## src/rtl/fetch_unit.sv

```systemverilog
// -----------------------------------------------------------------------------
// fetch_unit
//
// Instruction-fetch stage that sits in front of the control unit. It owns the
// fetch PC and issues one word read at a time to instruction memory over a
// req/gnt/rvalid handshake. Returned words are queued in a small FIFO, and the
// head entry is presented with its decoded op/f3/f7 fields. A taken redirect
// (pcSrc on a pop) reloads the PC and flushes the FIFO. If a response is still
// in flight when the redirect happens, that response is dropped.
//
// Optional feature (compile-time macro FETCH_MISALIGN_TRAP_EN):
//   Adds the 'misaligned' output and a HALT state. A redirect to a target that
//   is not word-aligned sets a sticky flag and stops fetching until reset.
//   When the macro is undefined, the low target bits are masked off and fetch
//   continues.
//
// Parameters:
//   RESET_PC   PC loaded on reset (bits [1:0] must be zero)
//   BUF_DEPTH  instruction buffer entries, 2 or 4
//
// Ports:
//   clk, reset           clock (rising edge), synchronous active-high reset
//   imem_req/imem_addr   fetch request and word-aligned address
//   imem_gnt             request accepted this cycle
//   imem_rvalid/rdata    in-order read response
//   stall                downstream holds the current instruction
//   pcSrc/pcTarget       redirect request and target, sampled only on a pop
//   instr/instrValid     head instruction (NOP when empty) and non-empty flag
//   instrPC/pcPlus4      PC of the head instruction and that PC + 4
//   op/f3/f7             decoded fields of instr
//   misaligned           sticky misaligned-redirect flag (optional feature)
// -----------------------------------------------------------------------------
module fetch_unit #(
    parameter logic [31:0] RESET_PC  = 32'h0000_0000,
    parameter int unsigned BUF_DEPTH = 2
) (
    input  logic        clk,
    input  logic        reset,
    output logic        imem_req,
    output logic [31:0] imem_addr,
    input  logic        imem_gnt,
    input  logic        imem_rvalid,
    input  logic [31:0] imem_rdata,
    input  logic        stall,
    input  logic        pcSrc,
    input  logic [31:0] pcTarget,
    output logic [31:0] instr,
    output logic        instrValid,
    output logic [31:0] instrPC,
    output logic [31:0] pcPlus4,
    output logic [6:0]  op,
    output logic [2:0]  f3,
    output logic [6:0]  f7
`ifdef FETCH_MISALIGN_TRAP_EN
    ,
    output logic        misaligned
`endif
);

    localparam int unsigned    PtrW     = $clog2(BUF_DEPTH);
    localparam int unsigned    CntW     = PtrW + 1;
    localparam logic [CntW-1:0] DepthCnt = CntW'(BUF_DEPTH);
    localparam logic [31:0]    Nop      = 32'h0000_0013;

`ifdef FETCH_MISALIGN_TRAP_EN
    typedef enum logic [1:0] {StIdle, StWait, StDiscard, StHalt} state_e;
`else
    typedef enum logic [1:0] {StIdle, StWait, StDiscard} state_e;
`endif

    state_e          state_q, state_d;
    logic [31:0]     fetch_pc_q, fetch_pc_d;
    logic [31:0]     issued_pc_q, issued_pc_d;
    logic [PtrW-1:0] rd_ptr_q, rd_ptr_d;
    logic [PtrW-1:0] wr_ptr_q, wr_ptr_d;
    logic [CntW-1:0] count_q, count_d;

    logic [31:0]     buf_instr_q [BUF_DEPTH];
    logic [31:0]     buf_pc_q    [BUF_DEPTH];

    logic            pop;
    logic            push;
    logic            redirect;
    logic            buf_valid;
    logic [31:0]     target_aligned;

    assign buf_valid      = (count_q != '0);
    assign pop            = instrValid & ~stall;
    assign redirect       = pop & pcSrc;
    assign target_aligned = {pcTarget[31:2], 2'b00};

`ifdef FETCH_MISALIGN_TRAP_EN
    logic misaligned_q, misaligned_d;
    logic misalign_hit;

    assign misalign_hit = redirect & (pcTarget[1:0] != 2'b00);
    assign misaligned   = misaligned_q;
    // Halted: the buffer is flushed and never refilled, so the head is never shown.
    assign instrValid   = buf_valid & (state_q != StHalt);

    always_comb begin
        misaligned_d = misaligned_q;
        if (misalign_hit) begin
            misaligned_d = 1'b1;
        end
    end
`else
    logic unused_target_lsb;

    // The low target bits only matter when misalignment is trapped.
    assign unused_target_lsb = ^pcTarget[1:0];
    assign instrValid        = buf_valid;
`endif

    // -------------------------------------------------------------------------
    // Fetch FSM: at most one request outstanding
    // -------------------------------------------------------------------------
    always_comb begin
        state_d     = state_q;
        fetch_pc_d  = fetch_pc_q;
        issued_pc_d = issued_pc_q;
        imem_req    = 1'b0;
        push        = 1'b0;

        case (state_q)
            StIdle: begin
                // One outstanding request at most, so a free slot is enough.
                imem_req = ~reset & (count_q < DepthCnt) & ~redirect;
                if (redirect) begin
                    if (imem_gnt) begin
                        state_d = StDiscard;
                    end
                end else if (imem_req && imem_gnt) begin
                    issued_pc_d = fetch_pc_q;
                    fetch_pc_d  = fetch_pc_q + 32'd4;
                    state_d     = StWait;
                end
            end
            StWait: begin
                if (imem_rvalid) begin
                    // A redirect in the same cycle makes the returning word stale.
                    push    = ~redirect;
                    state_d = StIdle;
                end else if (redirect) begin
                    state_d = StDiscard;
                end
            end
            StDiscard: begin
                if (imem_rvalid) begin
                    state_d = StIdle;
                end
            end
`ifdef FETCH_MISALIGN_TRAP_EN
            StHalt: begin
                state_d = StHalt;
            end
`endif
            default: begin
                state_d = StIdle;
            end
        endcase

        // A redirect takes priority over the sequential increment.
        if (redirect) begin
            fetch_pc_d = target_aligned;
        end
`ifdef FETCH_MISALIGN_TRAP_EN
        if (misalign_hit) begin
            state_d = StHalt;
        end
`endif
    end

    // -------------------------------------------------------------------------
    // Buffer pointers and occupancy
    // -------------------------------------------------------------------------
    always_comb begin
        rd_ptr_d = rd_ptr_q;
        wr_ptr_d = wr_ptr_q;
        count_d  = count_q;

        if (redirect) begin
            rd_ptr_d = '0;
            wr_ptr_d = '0;
            count_d  = '0;
        end else begin
            if (push) begin
                wr_ptr_d = wr_ptr_q + PtrW'(1);
            end
            if (pop) begin
                rd_ptr_d = rd_ptr_q + PtrW'(1);
            end
            case ({push, pop})
                2'b10:   count_d = count_q + CntW'(1);
                2'b01:   count_d = count_q - CntW'(1);
                default: count_d = count_q;
            endcase
        end
    end

    always_ff @(posedge clk) begin
        if (reset) begin
            state_q     <= StIdle;
            fetch_pc_q  <= RESET_PC;
            issued_pc_q <= RESET_PC;
            rd_ptr_q    <= '0;
            wr_ptr_q    <= '0;
            count_q     <= '0;
        end else begin
            state_q     <= state_d;
            fetch_pc_q  <= fetch_pc_d;
            issued_pc_q <= issued_pc_d;
            rd_ptr_q    <= rd_ptr_d;
            wr_ptr_q    <= wr_ptr_d;
            count_q     <= count_d;
        end
    end

`ifdef FETCH_MISALIGN_TRAP_EN
    always_ff @(posedge clk) begin
        if (reset) begin
            misaligned_q <= 1'b0;
        end else begin
            misaligned_q <= misaligned_d;
        end
    end
`endif

    // Payload storage needs no reset; occupancy decides what is visible.
    always_ff @(posedge clk) begin
        if (push && !reset) begin
            buf_instr_q[wr_ptr_q] <= imem_rdata;
            buf_pc_q[wr_ptr_q]    <= issued_pc_q;
        end
    end

    // -------------------------------------------------------------------------
    // Outputs
    // -------------------------------------------------------------------------
    assign imem_addr = fetch_pc_q;
    assign instr     = instrValid ? buf_instr_q[rd_ptr_q] : Nop;
    assign instrPC   = instrValid ? buf_pc_q[rd_ptr_q] : 32'h0000_0000;
    assign pcPlus4   = instrPC + 32'd4;
    assign op        = instr[6:0];
    assign f3        = instr[14:12];
    assign f7        = instr[31:25];

endmodule

```

## config.mk

```make
export PLATFORM = asap7
export DESIGN_NAME = fetch_unit
export DESIGN_NICKNAME = d
export VERILOG_FILES = /design/src/rtl/fetch_unit.sv
export SDC_FILE = /design/constraint.sdc
export NUM_CORES = 1
export LEC_CHECK = 0
export BUFFER_PORTS_ARGS = -buffer_cell BUFx2_ASAP7_75t_R
export CORE_ASPECT_RATIO = 0.75
export CORE_MARGIN = 3
export CORE_UTILIZATION = 40
export CORNER = TC
export CTS_BUF_LIST = BUFx16f_ASAP7_75t_R
export DETAILED_ROUTE_END_ITERATION = 8
export GPL_ROUTABILITY_DRIVEN = 1
export SYNTH_ARGS = -nofsm -noshare
export SYNTH_HDL_FRONTEND = slang
export SYNTH_SLANG_ARGS = --single-unit
```

## constraint.sdc

```tcl
# times in ps, capacitances in fF
create_clock -name clk -period 420 [get_ports clk]
set_input_delay 42 -clock clk [delete_from_list [all_inputs] [get_ports clk]]
set_output_delay 42 -clock clk [all_outputs]
set_load 2 [all_outputs]
```

## asap7_excerpts/config.mk

```make
# From asap7/config.mk (excerpt)
# The design's config.mk overrides what is set with ?=.
export DONT_USE_CELLS          = *x1p*_ASAP7* *xp*_ASAP7*
export DONT_USE_CELLS          += SDF* ICG*
export IO_PLACER_H             ?= M4
export IO_PLACER_V             ?= M5
export PLACE_DENSITY ?= 0.60
export MIN_ROUTING_LAYER       ?= M2
export MIN_CLK_ROUTING_LAYER   ?= M4
export MAX_ROUTING_LAYER       ?= M7
```

## asap7_excerpts/tech.lef

```lef
# From asap7/lef/asap7_tech_1x_201209.lef (excerpt)
LAYER M1
  TYPE ROUTING ;
  DIRECTION VERTICAL ;
  PITCH 0.036 ;
  WIDTH 0.018 ;
END M1
LAYER M2
  TYPE ROUTING ;
  DIRECTION HORIZONTAL ;
  WIDTH 0.018 ;
  PITCH 0.045 0.036 ;
END M2
LAYER M3
  TYPE ROUTING ;
  DIRECTION VERTICAL ;
  PITCH 0.036 ;
  WIDTH 0.018 ;
END M3
LAYER M4
  TYPE ROUTING ;
  DIRECTION HORIZONTAL ;
  PITCH 0.048 ;
  WIDTH 0.024 ;
END M4
LAYER M5
  TYPE ROUTING ;
  DIRECTION VERTICAL ;
  PITCH 0.048 ;
  WIDTH 0.024 ;
END M5
LAYER M6
  TYPE ROUTING ;
  DIRECTION HORIZONTAL ;
  PITCH 0.064 ;
  WIDTH 0.032 ;
END M6
LAYER M7
  TYPE ROUTING ;
  DIRECTION VERTICAL ;
  PITCH 0.064 ;
  WIDTH 0.032 ;
  TYPE ROUTING ;
  DIRECTION VERTICAL ;
END M7
# From asap7/lef/asap7sc7p5t_28_R_1x_220121a.lef (excerpt)
SITE asap7sc7p5t
  CLASS CORE ;
  SIZE 0.054 BY 0.270 ;
END asap7sc7p5t
```

## asap7_excerpts/setRC.tcl

```tcl
# From asap7/setRC.tcl (excerpt)
# Resistance in kohm and capacitance in fF, per um of wire. Final timing uses extracted values instead.
set_layer_rc -layer M2 -resistance 4.62311E-02 -capacitance 1.84542E-01
set_layer_rc -layer M3 -resistance 3.63251E-02 -capacitance 1.53955E-01
set_layer_rc -layer M4 -resistance 2.03083E-02 -capacitance 1.89434E-01
set_layer_rc -layer M5 -resistance 1.93005E-02 -capacitance 1.71593E-01
set_layer_rc -layer M6 -resistance 1.18619E-02 -capacitance 1.76146E-01
set_layer_rc -layer M7 -resistance 1.25311E-02 -capacitance 1.47030E-01
set_wire_rc -signal -resistance 3.23151E-02 -capacitance 1.73323E-01
set_wire_rc -clock -resistance 5.13971E-02 -capacitance 1.44549E-01
```

## asap7_excerpts/cells.lib

```liberty
/* Parts of the Liberty data used for synthesis and timing (excerpt, values as in the source). It
   holds, for a selection of cell families, the type with the most total area after synthesis of run
   1. Some cells of the worst setup path after layout of run 1 are included. Delay tables are given
   for some arcs of that path, cut to the rows and columns near its slews and loads. Of an arc's
   conditions, only those that set its delay on the path are kept. All files have the units and
   conditions of the first. Everything else is left out. */
/* asap7/lib/NLDM/asap7sc7p5t_INVBUF_RVT_TT_nldm_220122.lib.gz */
library (asap7sc7p5t_INVBUF_RVT_TT_nldm_211120) {
  delay_model : table_lookup;
  capacitive_load_unit (1,ff);
  leakage_power_unit : "1pW";
  time_unit : "1ps";
  voltage_unit : "1V";
  nom_temperature : 25;
  nom_voltage : 0.7;
  operating_conditions (PVT_0P7V_25C) {
    process : 1;
    temperature : 25;
    voltage : 0.7;
  }
  cell (BUFx2_ASAP7_75t_R) {
    area : 0.0729;
    leakage_power () {
      value : 136.426;
    }
    pin (Y) {
      direction : output;
      function : "A";
    }
    pin (A) {
      direction : input;
      capacitance : 0.534279;
    }
  }
}
/* asap7/lib/NLDM/asap7sc7p5t_OA_RVT_TT_nldm_211120.lib.gz */
library (asap7sc7p5t_OA_RVT_TT_nldm_211120) {
  lu_table_template (delay_template_7x7_x1) {
    variable_1 : input_net_transition;
    variable_2 : total_output_net_capacitance;
  }
  cell (OA211x2_ASAP7_75t_R) {
    area : 0.11664;
    leakage_power () {
      value : 158.446;
    }
    pin (Y) {
      direction : output;
      function : "(A1 * B * C) + (A2 * B * C)";
      timing () {
        related_pin : "C";
        timing_sense : positive_unate;
        timing_type : combinational;
        when : "(A1 * !A2 * B)";
        cell_rise (delay_template_7x7_x1) {
          index_1 ("10, 20");
          index_2 ("1.44, 2.88");
          values ( \
            "28.2983, 32.4518", \
            "30.1584, 34.3029" \
          );
        }
      }
    }
    pin (A1) {
      direction : input;
      capacitance : 0.488092;
    }
    pin (A2) {
      direction : input;
      capacitance : 0.516908;
    }
    pin (B) {
      direction : input;
      capacitance : 0.393812;
    }
    pin (C) {
      direction : input;
      capacitance : 0.404454;
    }
  }
}
/* asap7/lib/NLDM/asap7sc7p5t_SEQ_RVT_TT_nldm_220123.lib */
library (asap7sc7p5t_SEQ_RVT_TT_nldm_220123) {
  lu_table_template (delay_template_7x7) {
    variable_1 : input_net_transition;
    variable_2 : total_output_net_capacitance;
  }
  cell (DFFHQNx1_ASAP7_75t_R) {
    area : 0.2916;
    leakage_power () {
      value : 229.737;
    }
    pin (QN) {
      direction : output;
      function : "IQN";
    }
    pin (CLK) {
      direction : input;
      capacitance : 0.474736;
    }
    pin (D) {
      direction : input;
      capacitance : 0.558822;
    }
    ff (IQN,IQNN) {
      clocked_on : "CLK";
      next_state : "!D";
    }
  }
  cell (DFFHQNx3_ASAP7_75t_R) {
    area : 0.32076;
    pin (QN) {
      direction : output;
      function : "IQN";
      timing () {
        related_pin : "CLK";
        timing_sense : non_unate;
        timing_type : rising_edge;
        cell_fall (delay_template_7x7) {
          index_1 ("5, 10, 20");
          index_2 ("5.76, 11.52");
          values ( \
            "78.444, 90.3344", \
            "80.1993, 92.085", \
            "83.527, 95.4134" \
          );
        }
      }
    }
    pin (CLK) {
      direction : input;
      capacitance : 0.475262;
    }
    pin (D) {
      direction : input;
      capacitance : 0.55868;
    }
    ff (IQN,IQNN) {
      clocked_on : "CLK";
      next_state : "!D";
    }
  }
}
/* asap7/lib/NLDM/asap7sc7p5t_SIMPLE_RVT_TT_nldm_211120.lib.gz */
library (asap7sc7p5t_SIMPLE_RVT_TT_nldm_211120) {
  lu_table_template (delay_template_7x7_x1) {
    variable_1 : input_net_transition;
    variable_2 : total_output_net_capacitance;
  }
  cell (AND4x2_ASAP7_75t_R) {
    area : 0.11664;
    pin (Y) {
      direction : output;
      function : "(A * B * C * D)";
      timing () {
        related_pin : "C";
        timing_sense : positive_unate;
        timing_type : combinational;
        cell_rise (delay_template_7x7_x1) {
          index_1 ("20, 40");
          index_2 ("2.88, 5.76, 11.52");
          values ( \
            "43.0265, 50.7215, 63.7453", \
            "46.535, 54.1687, 67.2168" \
          );
        }
      }
    }
    pin (A) {
      direction : input;
      capacitance : 0.594102;
    }
    pin (B) {
      direction : input;
      capacitance : 0.551155;
    }
    pin (C) {
      direction : input;
      capacitance : 0.548683;
    }
    pin (D) {
      direction : input;
      capacitance : 0.565816;
    }
  }
  cell (NAND2x1_ASAP7_75t_R) {
    area : 0.08748;
    leakage_power () {
      value : 91.2355;
    }
    pin (Y) {
      direction : output;
      function : "(!A) + (!B)";
      timing () {
        related_pin : "B";
        timing_sense : negative_unate;
        timing_type : combinational;
        cell_rise (delay_template_7x7_x1) {
          index_1 ("5, 10, 20, 40");
          index_2 ("0.72, 1.44");
          values ( \
            "8.419, 11.4826", \
            "10.162, 13.1686", \
            "13.3084, 16.7799", \
            "17.7759, 22.5123" \
          );
        }
      }
    }
    pin (A) {
      direction : input;
      capacitance : 0.990183;
    }
    pin (B) {
      direction : input;
      capacitance : 0.990331;
    }
  }
  cell (XOR2x1_ASAP7_75t_R) {
    area : 0.17496;
    pin (Y) {
      direction : output;
      function : "(A * !B) + (!A * B)";
      timing () {
        related_pin : "A";
        timing_sense : positive_unate;
        timing_type : combinational;
        when : "!B";
        cell_rise (delay_template_7x7_x1) {
          index_1 ("5, 10, 20");
          index_2 ("0.72, 1.44, 2.88");
          values ( \
            "17.1895, 20.3423, 26.214", \
            "18.8994, 21.9904, 27.8812", \
            "22.1141, 25.1742, 31.0449" \
          );
        }
      }
    }
    pin (A) {
      direction : input;
      capacitance : 1.519;
    }
    pin (B) {
      direction : input;
      capacitance : 1.52258;
    }
  }
}
```

# Word level (Yosys, flattened, before mapping)
# Memory sizes are Yosys's and may differ from the RTL's. A register that Yosys moved wholly into a read port is not among the register bits.
# Index checks and enable logic that the tools add are counted.
dict set report word_totals {
  in_bits 70
  ff_bits 70
  elab_cells 66
  output_inout_bits 147
  ram_bits 128
  memories 2
}
# memory words width read_ports rd_ports_with_merged_regs write_ports line
set memory_table {}
lappend memory_table {buf_instr_q 2 32 1 1 1 78} ;# logic [31:0] buf_instr_q [BUF_DEPTH];
lappend memory_table {buf_pc_q 2 32 1 1 1 79} ;# logic [31:0] buf_pc_q [BUF_DEPTH];
dict set report op_classes {
  n_addsub 6
  n_mux 22
  n_bitwise 7
  n_reduce_logical 13
  n_eq_ne 8
  n_lt_le_gt_ge 1
}
# cell count
set op_table {}
lappend op_table {{2-to-1 mux 32 bit} 5}
lappend op_table {{adder 32 x 3 -> 32 bit (second input constant)} 2}
lappend op_table {{2-to-1 mux 2 bit} 6}
lappend op_table {{2-to-1 mux 1 bit} 9}
lappend op_table {{inequality test 3 bit (second input constant)} 3}
lappend op_table {{nonzero test 2 bit} 4}
lappend op_table {{case mux 2 bit (3 select lines)} 1}
lappend op_table {{AND 1 bit} 4}
lappend op_table {{== test 2 x 1 -> 1 bit (second input constant)} 2}
lappend op_table {{== test 2 bit (second input constant)} 2}
lappend op_table {{case mux 2 bit (2 select lines)} 1}
lappend op_table {{AND reduction 2 bit} 2}
lappend op_table {{AND reduction 4 bit} 1}
lappend op_table {{NOT 1 bit} 3}
lappend op_table {{AND reduction 3 bit} 1}
lappend op_table {{adder 1 bit (second input constant)} 2}
lappend op_table {{adder 2 x 1 -> 2 bit (second input constant)} 1}
lappend op_table {{logical AND 1 bit} 2}
lappend op_table {{logical NOT 2 bit} 1}
lappend op_table {{less-than comparator 2 bit (second input constant)} 1}
lappend op_table {{inequality test 2 bit (second input constant)} 1}
lappend op_table {{OR reduction 2 bit} 1}
lappend op_table {{subtractor 2 x 1 -> 2 bit (second input constant)} 1}
lappend op_table {{logical NOT 1 bit} 1}

# Depth between registers and ports, before layout
# Gate-level depths: netlist of run 1.
dict set report depth {
  depth_word 9
  mapped_depth 10
  depth_no_buf 6
}

# Worst setup path after synthesis of run 1
# No wires, ideal clock.
dict set report synth_timing {
  kind {reg-to-output}
  start {reg with a tool-made name}
  end {out instr[12]}
  arrival_time_ps 341.4
  t_required_ps 378.0
  slack_ps 36.6
  path_buffers 9
  path_stages_with_launch 11
  cell_sequence {DFFHQNx1 -> BUFx6f -> BUFx6f -> BUFx6f -> BUFx4f -> BUFx3 -> BUFx2 -> BUFx2 -> BUFx2 -> OA211x2 -> BUFx2}
}
# element line
set synth_rtl {}
lappend synth_rtl {{end, declared} 47} ;# output logic [31:0] instr,

# Cells and area after synthesis of run 1, for the excerpt's cell types
# lib_cell count area_um2
set synth_cells_by_type {}
lappend synth_cells_by_type {DFFHQNx1 191 55.696}
lappend synth_cells_by_type {NAND2x1 163 14.259}
lappend synth_cells_by_type {OA211x2 97 11.314}
lappend synth_cells_by_type {BUFx2 105 7.654}
lappend synth_cells_by_type {XOR2x1 8 1.400}
lappend synth_cells_by_type {AND4x2 3 0.350}
lappend synth_cells_by_type {{other types (31)} 598 52.867}
lappend synth_cells_by_type {{all cells} 1165 143.540}

# Cell delays on the worst setup path of the routed design of run 1
# With extracted wires. A load is pins plus wire; the timer also models wire resistance, so a delay can differ from the table's value at that load.
dict set report layout_path_start {
  kind {reg-to-output}
  launch_clk_at_ps 61.2
}
# lib_cell pins edge_in_out wire_delay_in_ps input_transition_ps fanout load_fF arc_delay_ps
set layout_path_arcs {}
lappend layout_path_arcs {DFFHQNx3 {CLK to QN} {rise to fall} 0.0 13.9 6 7.53 85.0}
lappend layout_path_arcs {BUFx12f {A to Y} {fall to fall} 0.4 45.0 7 8.50 29.4}
lappend layout_path_arcs {NAND2x1 {B to Y} {fall to rise} 0.7 12.3 1 0.58 10.3}
lappend layout_path_arcs {OA211x2 {C to Y} {rise to rise} 0.0 18.3 2 2.12 31.7}
lappend layout_path_arcs {AND5x2 {D to Y} {rise to rise} 0.3 17.8 3 2.84 45.6}
lappend layout_path_arcs {AND4x2 {C to Y} {rise to rise} 0.2 22.4 6 5.59 50.0}
lappend layout_path_arcs {AND5x2 {C to Y} {rise to rise} 1.4 36.5 1 1.62 44.9}
lappend layout_path_arcs {XOR2x1 {A to Y} {rise to rise} 0.1 17.4 1 0.72 21.3}
lappend layout_path_arcs {BUFx3 {A to Y} {rise to rise} 0.1 14.8 1 2.83 20.8}
dict set report layout_capture {
  arrival_time_ps 403.8
  t_required_ps 378.0
  slack_ps -25.8
}

==> results of run 1 <==
[flip-flops by register name, summed over array words and instances (netlist names), named ones only]
signal	flops
rd_ptr_q	1
buf_pc_q	60
count_q	2
state_q	2
buf_instr_q	64
wr_ptr_q	1
imem_addr	30
issued_pc_q	30
[synth_stat cells (2+ instances only)]
cell type and number:
AND4x1 12, OA211x2 97, AO21x1 86, NOR2x1 49, AOI211x1 2, AO32x1 5, OR5x1 7, AND2x2 47
XOR2x2 12, OR4x1 11, AND4x2 3, OA21x2 92, NAND2x1 163, INVx1 136, DFFHQNx1 191, XNOR2x1 2
OR2x2 10, OAI21x1 11, XNOR2x2 17, BUFx3 14, BUFx6f 8, AND3x1 28, OR3x1 24, XOR2x1 8
BUFx4f 4, AOI21x1 5, AND5x1 3, AO221x1 5, BUFx2 105
[routing by layer]
metal | part of all wire | wire length, um
M4 | 0.10 | 375
M2 | 0.43 | 1600
M3 | 0.40 | 1490
M7 | 0 | 0
M5 | 0.066 | 243
M6 | 0 | 0
[stage by stage]
| step | setup TNS, ps | instances | hold slack [ps] | util |
|---|---|---|---|---|
| after floorplan | 0 | 1170 | 50.2 | - |
| after global placement | 0 | 1406 | 62.5 | 0.449 |
| after detailed placement | 0 | 1406 | 62.4 | 0.449 |
| after CTS | -419 | 1480 | 0.130 | 0.485 |
| after global routing | -524 | 1484 | 1.70 | 0.486 |
| final | -282 | 1484 | 3.41 | 0.486 |
[cells by family after synthesis]
group / count (synthesis) / synth area share
AOI/OAI and AO/OA: 306 / 0.225
xor gates and xnor gates: 39 / 0.0446
buffers and inverters: 268 / 0.117
DFF: 191 / 0.388
other: 1 / 0.000305
and+or+nand+nor: 360 / 0.226
[worst min-delay path, cell delays in order]
cell     delay, ps
BUFx2           15
NAND2x1         12
AOI21x1         10
[cell usage in the layout, fill, tap and decap left out, types with 8 or more instances in the layout]
cell and count:
AND2x2 46, AND3x1 28, AND4x1 11, AO21x1 86, BUFx16f 18, BUFx2 227, BUFx3 45, BUFx6f 15
DFFHQNx1 188, INVx1 135, NAND2x1 162, NOR2x1 49, OA211x2 97, OA21x2 92, OAI21x1 11, OR2x2 10
OR3x1 24, OR4x1 11, XNOR2x2 17, XOR2x1 8, XOR2x2 12
[path summary, 6_finish.rpt]
check                                        to  slack (ps)      startpoint
worst max-delay path                pcPlus4[29]         -26            flop
worst max register to register  issued_pc_q[19]          36      count_q[1]
worst min-delay path              imem_addr[20]           3    pcTarget[20]
worst min register to register   buf_pc_q[1][8]          58  issued_pc_q[8]
[cell type report]
type	count	area share
Inverter	136	0.0353
Clock buffer	18	0.0342
Clock inverter	14	0.0134
Multi-Input combinational cell	707	0.425
Tie cell	6	0.00155
Sequential cell	191	0.330
Tap cell	118	0.0204
Timing Repair Buffer	294	0.140
[power groups by stage]
stage,clock network [mW],logic [mW],registers (mW)
global route,0.585,0.328,0.763
CTS,0.570,0.311,0.758
detailed placement,0,0.301,0.773
floorplan,0,0.256,0.762
global placement,0,0.299,0.773
finish,0.563,0.310,0.759
[repair_timing]
| action | 4_1_cts | 5_1_grt |
|---|---|---|
| resized for setup | 25 | 7 |
| setup buffers | 9 | 2 |
| pin swaps | 17 | 10 |
| gates cloned | 5 | 2 |
| hold endpoints to repair | 31 | 0 |
| hold buffers | 28 | 0 |
| setup endpoints to repair | 21 | 26 |
==> impl_metrics.sql, run 1 <==
INSERT INTO impl_metrics (metric_group, metric, value, unit) VALUES
('pwr', 'post-layout-total-power', '1.63', 'mW'),
('route', 'post-route-drc-count', '0', ''),
('global_route', 'globalRoute.busiestLayer', 'M2', ''),
('worst_setup_path', 'critical_path_depth', '8', ''),
('route', 'drt_first_iter_violations', '217', ''),
('route', 'drt-vias-per-instance', '7.00', ''),
('worst_setup_path', 'critPathMaxStageDelay', '85', 'ps'),
('pwr', 'internal_power_component', '1.18', 'mW'),
('timing', 'final-max-slew-violation-count', '0', ''),
('worst_setup_path', 'worst_r2r_path_depth', '8', ''),
('worst_setup_path', 'critPathMostFrequentCell', 'AND5x2', ''),
('timing', 'worst_slew_margin_rel', '0.334', ''),
('timing', 'fin_crit_sh', '1.06', ''),
('route', 'route.vias.total', '10400', ''),
('hold_path', 'worstHoldPathType', 'in -> reg', ''),
('die', 'design.core.area', '348', 'um2'),
('final_layout', 'area_used_by_sequential_logic_in_the_layout', '55.8', 'um2'),
('final_layout', 'final_area', '169', 'um2'),
('pwr', 'pwr-share-comb', '0.190', ''),
('route', 'finalWirelength', '3.71', 'mm'),
('cts', 'cts_buffers', '17', ''),
('timing', 'max_freq', '2240', 'MHz'),
('global_route', 'm3_usage', '0.113', ''),
('placement', 'placement.cell_area', '156', 'um2'),
('timing', 'setup_viol', '18', ''),
('worst_setup_path', 'crit_path_required_time', '378', 'ps'),
('cts', 'cts_buffer_depth', '2', ''),
('cts', 'htree_levels', '4', ''),
('logic_synthesis', 'synth_seq_area_share', '0.388', ''),
('status', 'run_status', 'complete, but fails checks', ''),
('placement', 'dpl_wire_length', '2.74', 'mm'),
('pwr', 'cellLeakagePower', '174', 'nW'),
('pwr', 'power.switching_fraction', '0.274', ''),
('die', 'initial_core_util', '0.413', ''),
('placement', 'dp_slack', '16.0', 'ps'),
('die', 'floorplan.rows', '59', ''),
('global_route', 'overflow', '0', ''),
('final_layout', 'area_delta_synth_final', '17.7', '%'),
('worst_setup_path', 'timing.critical_path.to_type', 'output port', ''),
('status', 'failed_checks', 'negative setup slack', ''),
('flow_run', 'timing.max_cap.violations', '0', ''),
('cts', 'tritoncts_num_sinks', '191', ''),
('worst_setup_path', 'cp_slowest_cell', 'DFFHQNx3', ''),
('worst_setup_path', 'critical_path_class', 'reg -> out', ''),
('worst_setup_path', 'family_with_the_most_delay_on_the_worst_path', 'simple AND/OR/NAND/NOR gates', ''),
('final_layout', 'n_fill_cell', '1848', ''),
('route', 'drt_pre_antenna_iters', '4', ''),
('global_route', 'grt_start_max_net_pins', '63', ''),
('die', 'total_die_area', '624', 'um2'),
('cts', 'worst_skew_pair.late_latency', '63', 'ps'),
('timing', 'clock-skew-final', '10.2', 'ps'),
('die', 'ioPinCount', '217', ''),
('logic_synthesis', 'synthCells', '1165', ''),
('cts', 'clkSlewWorstSetupHoldPaths', '15', 'ps'),
('logic_synthesis', 'post_synthesis_cell_type_count', '37', ''),
('worst_setup_path', 'cp.buffers_inverters', '2', ''),
('die', 'chipWidth', '27.9', 'um'),
('timing', 'hold_viol_final', '0', ''),
('placement', 'port_buffers', '208', ''),
('timing', 'grt_setup_unrepaired', 'yes', ''),
('timing', 'final_ws_setup', '-25.8', 'ps'),
('global_route', 'groute.layer.m2.usage', '0.165', ''),
('pwr', 'net-switching-power', '0.447', 'mW'),
('route', 'routed_wire_length_per_instance', '2.50', 'um'),
('cts', 'cts-root-buf', 'BUFx16f', ''),
('timing', 'layout_min_cycle_time', '446', 'ps'),
('global_route', 'globalRoutem4Util', '0.0334', ''),
('logic_synthesis', 'post_synth_instance_area', '144', 'um2'),
('final_layout', 'multi_input_area', '71.8', 'um2'),
('logic_synthesis', 'yosys.area.top_type', 'DFFHQNx1', ''),
('worst_setup_path', 'critical_path.max_fanout', '7', '');
(Power assumes the default switching activity.)
==> run 2: changes to the inputs <==
==> constraint.sdc (replaced) <==
# times in ps, capacitances in fF
create_clock -name clk -period 390 [get_ports clk]
set_input_delay 39 -clock clk [delete_from_list [all_inputs] [get_ports clk]]
set_output_delay 39 -clock clk [all_outputs]
set_load 2 [all_outputs]
==> impl_metrics.sql, run 2 (synthesized netlist as in run 1, its figures left out) <==
INSERT INTO impl_metrics (metric_group, metric, value, unit) VALUES
('status', 'run_status', 'complete, but fails checks', ''),
('status', 'failed_checks', 'negative setup slack', ''),
('cts', 'cts_buffer_depth', '2', ''),
('global_route', 'grt_start_max_net_pins', '72', ''),
('pwr', 'net-switching-power', '0.477', 'mW'),
('pwr', 'power.switching_fraction', '0.272', ''),
('timing', 'final-max-slew-violation-count', '0', ''),
('timing', 'clock-skew-final', '10.1', 'ps'),
('cts', 'cts-root-buf', 'BUFx16f', ''),
('worst_setup_path', 'critical_path.reg2reg.endpoint', 'buf_instr_q[1][8]', ''),
('placement', 'placement.cell_area', '157', 'um2'),
('placement', 'dpl_wire_length', '2.74', 'mm'),
('worst_setup_path', 'worst_r2r_path_depth', '7', ''),
('global_route', 'wire_length_of_the_first_global_routing_pass', '5.39', 'mm'),
('route', 'postRouteAntennaNets', '0', ''),
('worst_setup_path', 'timing.critical_path.to_type', 'output port', ''),
('final_layout', 'largest_reg_flops', '64', ''),
('cts', 'tritoncts', 'done', ''),
('timing', 'layout_min_cycle_time', '438', 'ps'),
('worst_setup_path', 'crit_path_required_time', '351', 'ps'),
('pwr', 'peakVddDrop', '4170', 'uV'),
('timing', 'setup_viol', '45', ''),
('route', 'drt_pre_antenna_iters', '4', ''),
('pwr', 'power.sequential.fraction', '0.467', ''),
('global_route', 'grt_util_all_layers', '0.0682', ''),
('cts', 'worst_skew_pair.late_latency', '64', 'ps'),
('worst_setup_path', 'critPathMaxStageDelay', '79', 'ps'),
('global_route', 'overflow', '0', ''),
('route', 'post-route-drc-count', '0', ''),
('route', 'finalWirelength', '3.64', 'mm'),
('final_layout', 'final_cell_mix', 'BUFx2 (222), DFFHQNx1 (190), NAND2x1 (154)', ''),
('worst_setup_path', 'critical_path_class', 'reg -> out', ''),
('cts', 'htree_levels', '4', ''),
('timing', 'final_ws_setup', '-47.9', 'ps'),
('final_layout', 'top_regs', 'buf_instr_q: 64 flops, buf_pc_q: 60 flops', ''),
('cts', 'clkSlewWorstSetupHoldPaths', '15', 'ps'),
('die', 'initial_core_util', '0.413', ''),
('worst_setup_path', 'critical_path.max_fanout', '7', ''),
('worst_setup_path', 'worst-r2r-setup-slack', '30', 'ps'),
('final_layout', 'final_area', '171', 'um2'),
('cts', 'cts_buffers', '17', ''),
('worst_setup_path', 'r2r-start', 'count_q[1]', ''),
('die', 'total_die_area', '624', 'um2'),
('timing', 'fin_crit_sh', '1.12', ''),
('final_layout', 'net_total_in_the_final_layout', '1437', ''),
('final_layout', 'register_with_the_most_flip_flops', 'buf_instr_q', ''),
('timing', 'worst_slew_margin_rel', '0.348', ''),
('placement', 'gp_routability_congestion', '0.543', ''),
('pwr', 'post-layout-total-power', '1.76', 'mW'),
('timing', 'hold_viol_final', '0', ''),
('worst_setup_path', 'worst_setup_path_start_kind', 'flop', ''),
('die', 'floorplan.rows', '59', ''),
('timing', 'max_freq', '2280', 'MHz'),
('hold_path', 'worstHoldPathType', 'in -> reg', ''),
('die', 'die_h', '22.4', 'um'),
('die', 'chipWidth', '27.9', 'um'),
('route', 'routed_wire_length_per_instance', '2.43', 'um'),
('placement', 'port_buffers', '208', ''),
('timing', 'fin_hold_ws', '7.41', 'ps'),
('die', 'design.core.area', '348', 'um2'),
('worst_setup_path', 'cp_slowest_cell', 'DFFHQNx3', ''),
('placement', 'dp_cells', '1417', ''),
('route', 'route.vias.total', '10500', ''),
('pwr', 'p_clk_frac', '0.338', ''),
('timing', 'actual_slew_at_the_worst_max_slew_pin', '209', 'ps'),
('worst_setup_path', 'crit_chain', 'BUFx12f -> BUFx6f -> NAND2x1 -> OA211x2 -> AND4x2 -> AND4x2 -> AND4x1 -> XOR2x2 -> BUFx6f', ''),
('final_layout', 'layout.cells.most_common', 'BUFx2', ''),
('die', 'ioPinCount', '217', ''),
('worst_setup_path', 'worstSetupEndpoint', 'pcPlus4[23]', ''),
('final_layout', 'layout-drive-gt1-share', '0.460', ''),
('flow_run', 'timing.max_cap.violations', '0', ''),
('final_layout', 'area_delta_synth_final', '19.4', '%'),
('pwr', 'p_per_area', '10200', 'mW/mm2'),
('route', 'drt-vias-per-instance', '7.02', ''),
('final_layout', 'finish.cell_count_without_fillers', '1498', ''),
('global_route', 'first_global_vias', '9212', ''),
('timing', 'grt_setup_unrepaired', 'yes', ''),
('pwr', 'internal_power_component', '1.28', 'mW'),
('pwr', 'pwr-share-comb', '0.196', ''),
('pwr', 'cellLeakagePower', '179', 'nW'),
('cts', 'tritoncts_num_sinks', '191', ''),
('route', 'drt_first_iter_violations', '332', ''),
('worst_setup_path', 'arrival', '399', 'ps'),
('final_layout', 'antenna-diode-count', '0', '');
run 2: power by group through the flow:
stage	Clock (mW)	Sequential (mW)	Combinational, mW
2_1_floorplan	0	0.821	0.276
6_report	0.593	0.820	0.344
3_3_place_gp	0	0.832	0.327
5_1_grt	0.616	0.825	0.363
4_1_cts	0.597	0.816	0.340
3_5_place_dp	0	0.832	0.329
run 2: repair_timing:
item / in CTS / in global routing
gates resized for setup: 39 / 22
pin swaps: 19 / 19
hold endpoints to repair: 37 / 0
setup endpoints to repair: 45 / 43
hold buffers: 34 / 0
setup buffers: 12 / 1
gates cloned: 2 / 0
run 2: layer usage:
layer  vias up  share of wire  global-route usage  wire [um]
M1        4189              -                   -          -
M2        5625           0.43               0.164       1580
M3         536           0.40               0.112       1450
M4         167          0.096              0.0319        351
M5           4          0.070              0.0307        256
M6           0              0                   0          0
M7           -              0                   0          0
run 2: cell type report:
type,instances,area [um2]
timing repair buffer,309,25.8
fill,1825,176
clock inverter,14,2.11
multi-input combinational,706,72.3
tie,6,0.262
clock buffer,18,5.77
tap,118,3.44
sequential,191,55.7
inverter,136,5.96
run 2: how the worst min path moves through the flow:
stage	end	slack [ps]	cells past startpoint	startpoint
5_1_grt	imem_addr[19]	3	2	pcTarget[19]
3_3_place_gp	buf_pc_q[1][10]	64	2	issued_pc_q[10]
2_1_floorplan	buf_instr_q[1][0]	47	1	imem_rdata[0]
4_1_cts	imem_addr[19]	3	2	pcTarget[19]
6_report	imem_addr[19]	7	2	pcTarget[19]
3_5_place_dp	buf_pc_q[0][31]	64	1	issued_pc_q[31]
run 2: metrics by stage:
step	setup slack (ps)	util	setup TNS, ps
after floorplan	9.61	-	0
after global placement	-0.236	0.452	-0.236
after detailed placement	-2.85	0.452	-2.85
after CTS	-54.5	0.490	-968
after global routing	-61.5	0.493	-1112
final	-47.9	0.493	-1103
run 2: worst max-delay path, delay by kind of cell (launching register included):
family                    cells  cell delay, ps
and+or+nand+nor               4             134
AOI/OAI and AO/OA             1              30
buffers and inverters         3              63
xor gates and xnor gates      1              29
DFF                           1              79
==> run 3: changes to the inputs <==
--- a/config.mk
+++ b/config.mk
@@ -5,9 +5,10 @@
 export SDC_FILE = /design/constraint.sdc
 export NUM_CORES = 1
 export LEC_CHECK = 0
+export ABC_CLOCK_PERIOD_IN_PS = 390
 export BUFFER_PORTS_ARGS = -buffer_cell BUFx2_ASAP7_75t_R
 export CORE_ASPECT_RATIO = 0.75
-export CORE_MARGIN = 3
+export CORE_MARGIN = 1
 export CORE_UTILIZATION = 40
 export CORNER = TC
 export CTS_BUF_LIST = BUFx16f_ASAP7_75t_R
==> impl_metrics.sql, run 3 (synthesized netlist as in run 1, its figures left out) <==
INSERT INTO impl_metrics (metric_group, metric, value, unit) VALUES
('timing', 'actual_slew_at_the_worst_max_slew_pin', '204', 'ps'),
('timing', 'setup_viol', '21', ''),
('worst_setup_path', 'critical_path.max_fanout', '8', ''),
('worst_setup_path', 'worst_setup_path_start_kind', 'flop', ''),
('timing', 'grt_setup_unrepaired', 'yes', ''),
('die', 'chipWidth', '23.9', 'um'),
('route', 'finalWirelength', '3.27', 'mm'),
('route', 'drt_first_iter_violations', '304', ''),
('timing', 'hold_viol_final', '0', ''),
('timing', 'layout_min_cycle_time', '443', 'ps'),
('final_layout', 'antenna-diode-count', '0', ''),
('global_route', 'grt_util_all_layers', '0.0893', ''),
('status', 'run_status', 'complete, but fails checks', ''),
('die', 'initial_core_util', '0.406', ''),
('global_route', 'wire_length_of_the_first_global_routing_pass', '4.97', 'mm'),
('worst_setup_path', 'arrival', '404', 'ps'),
('route', 'drt-vias-per-instance', '6.97', ''),
('placement', 'port_buffers', '208', ''),
('worst_setup_path', 'timing.critical_path.to_type', 'output port', ''),
('final_layout', 'register_with_the_most_flip_flops', 'buf_instr_q', ''),
('final_layout', 'top_regs', 'buf_instr_q: 64 flops, buf_pc_q: 60 flops', ''),
('flow_run', 'timing.max_cap.violations', '0', ''),
('cts', 'cts_buffer_depth', '2', ''),
('final_layout', 'largest_reg_flops', '64', ''),
('final_layout', 'final_cell_mix', 'BUFx2 (227), DFFHQNx1 (188), NAND2x1 (161)', ''),
('final_layout', 'layout.cells.most_common', 'BUFx2', ''),
('cts', 'cts_buffers', '17', ''),
('pwr', 'peakVddDrop', '5360', 'uV'),
('cts', 'worst_skew_pair.late_latency', '63', 'ps'),
('hold_path', 'worstHoldPathType', 'in -> reg', ''),
('route', 'drt_pre_antenna_iters', '4', ''),
('die', 'total_die_area', '439', 'um2'),
('timing', 'max_freq', '2260', 'MHz'),
('worst_setup_path', 'crit_path_required_time', '351', 'ps'),
('final_layout', 'area_used_by_sequential_logic_in_the_layout', '55.8', 'um2'),
('cts', 'cts-root-buf', 'BUFx16f', ''),
('placement', 'dpl_wire_length', '2.38', 'mm'),
('timing', 'worst_slew_margin_rel', '0.364', ''),
('route', 'post-route-drc-count', '0', ''),
('final_layout', 'n_fill_cell', '1871', ''),
('die', 'floorplan.rows', '60', ''),
('final_layout', 'net_total_in_the_final_layout', '1435', ''),
('placement', 'dp_slack', '-1.91', 'ps'),
('placement', 'gp_routability_congestion', '0.527', ''),
('pwr', 'p_per_area', '10200', 'mW/mm2'),
('final_layout', 'area_delta_synth_final', '17.9', '%'),
('worst_setup_path', 'critical_path_class', 'reg -> out', ''),
('pwr', 'cellLeakagePower', '175', 'nW'),
('die', 'ioPinCount', '217', ''),
('global_route', 'first_global_vias', '9375', ''),
('final_layout', 'multi_input_area', '72.1', 'um2'),
('timing', 'final_ws_setup', '-52.6', 'ps'),
('route', 'postRouteAntennaNets', '0', ''),
('route', 'route.vias.total', '10400', ''),
('global_route', 'grt_start_max_net_pins', '66', ''),
('cts', 'tritoncts', 'done', ''),
('timing', 'final-max-slew-violation-count', '0', ''),
('die', 'die_h', '18.4', 'um'),
('timing', 'clock-skew-final', '8.09', 'ps'),
('pwr', 'post-layout-total-power', '1.72', 'mW'),
('global_route', 'overflow', '0', ''),
('final_layout', 'layout-drive-gt1-share', '0.459', ''),
('die', 'design.core.area', '353', 'um2'),
('route', 'routed_wire_length_per_instance', '2.18', 'um'),
('cts', 'clkSlewWorstSetupHoldPaths', '14', 'ps'),
('status', 'failed_checks', 'negative setup slack', ''),
('timing', 'fin_crit_sh', '1.13', ''),
('cts', 'htree_levels', '4', ''),
('cts', 'tritoncts_num_sinks', '191', '');
[run 3: path summary, 6_finish.rpt]
path | cells past startpoint | end | slack [ps] | from
worst max-delay path | 8 | pcPlus4[23] | -53 | count_q[0]
worst min-delay path | 2 | buf_instr_q[0][4] | 3 | imem_rdata[4]
worst max register to register | 7 | buf_pc_q[1][26] | 7 | count_q[1]
worst min register to register | 2 | buf_pc_q[1][11] | 61 | issued_pc_q[11]
[run 3: layout make-up]
| class | count | share of cell area |
|---|---|---|
| inverter | 136 | 0.0353 |
| tie | 6 | 0.00155 |
| multi-input combinational | 706 | 0.426 |
| sequential | 191 | 0.329 |
| timing repair buffer | 307 | 0.146 |
| tap | 120 | 0.0207 |
| clock buffer | 17 | 0.0322 |
| clock inverter | 15 | 0.00870 |
[run 3: timing repair]
| action | CTS | global route |
|---|---|---|
| endpoints found under the setup margin | 22 | 35 |
| cloned | 3 | 0 |
| hold buffers | 27 | 5 |
| setup buffers | 11 | 2 |
| endpoints found under the hold margin | 27 | 6 |
| gates resized for setup | 30 | 11 |
| pin swaps | 26 | 0 |
[run 3: through the flow]
stage | hold slack [ps] | TNS, ps | util | area (um2) | instances
2_1_floorplan | 47.2 | 0 | - | 144 | 1170
3_3_place_gp | 64.4 | 0 | 0.444 | 157 | 1419
3_5_place_dp | 64.6 | -1.91 | 0.444 | 157 | 1419
4_1_cts | 0.150 | -848 | 0.476 | 168 | 1492
5_1_grt | 0.242 | -1071 | 0.479 | 169 | 1498
6_report | 2.70 | -762 | 0.479 | 169 | 1498
[run 3: worst max-delay path, cell delays in order (launching register included)]
cell	delay [ps]
DFFHQNx2	78
NAND2x2	33
OA211x2	36
AND5x2	42
AND4x2	44
BUFx6f	25
AND4x1	31
XOR2x2	28
BUFx3	19
[run 3: report_power, final]
part           internal, mW  switching, mW  total (mW)  leakage [nW]
Sequential            0.741         0.0765       0.817          43.1
Clock                 0.315          0.251       0.567          10.1
Combinational         0.198          0.137       0.334           122
[run 3: routing by layer]
layer | global-route usage | wire (um) | vias up
M1 | - | - | 4181
M2 | 0.241 | 1540 | 5535
M3 | 0.147 | 1320 | 547
M4 | 0.0295 | 268 | 172
M5 | 0.0264 | 137 | 0
M6 | 0 | 0 | 0
M7 | 0 | 0 | -
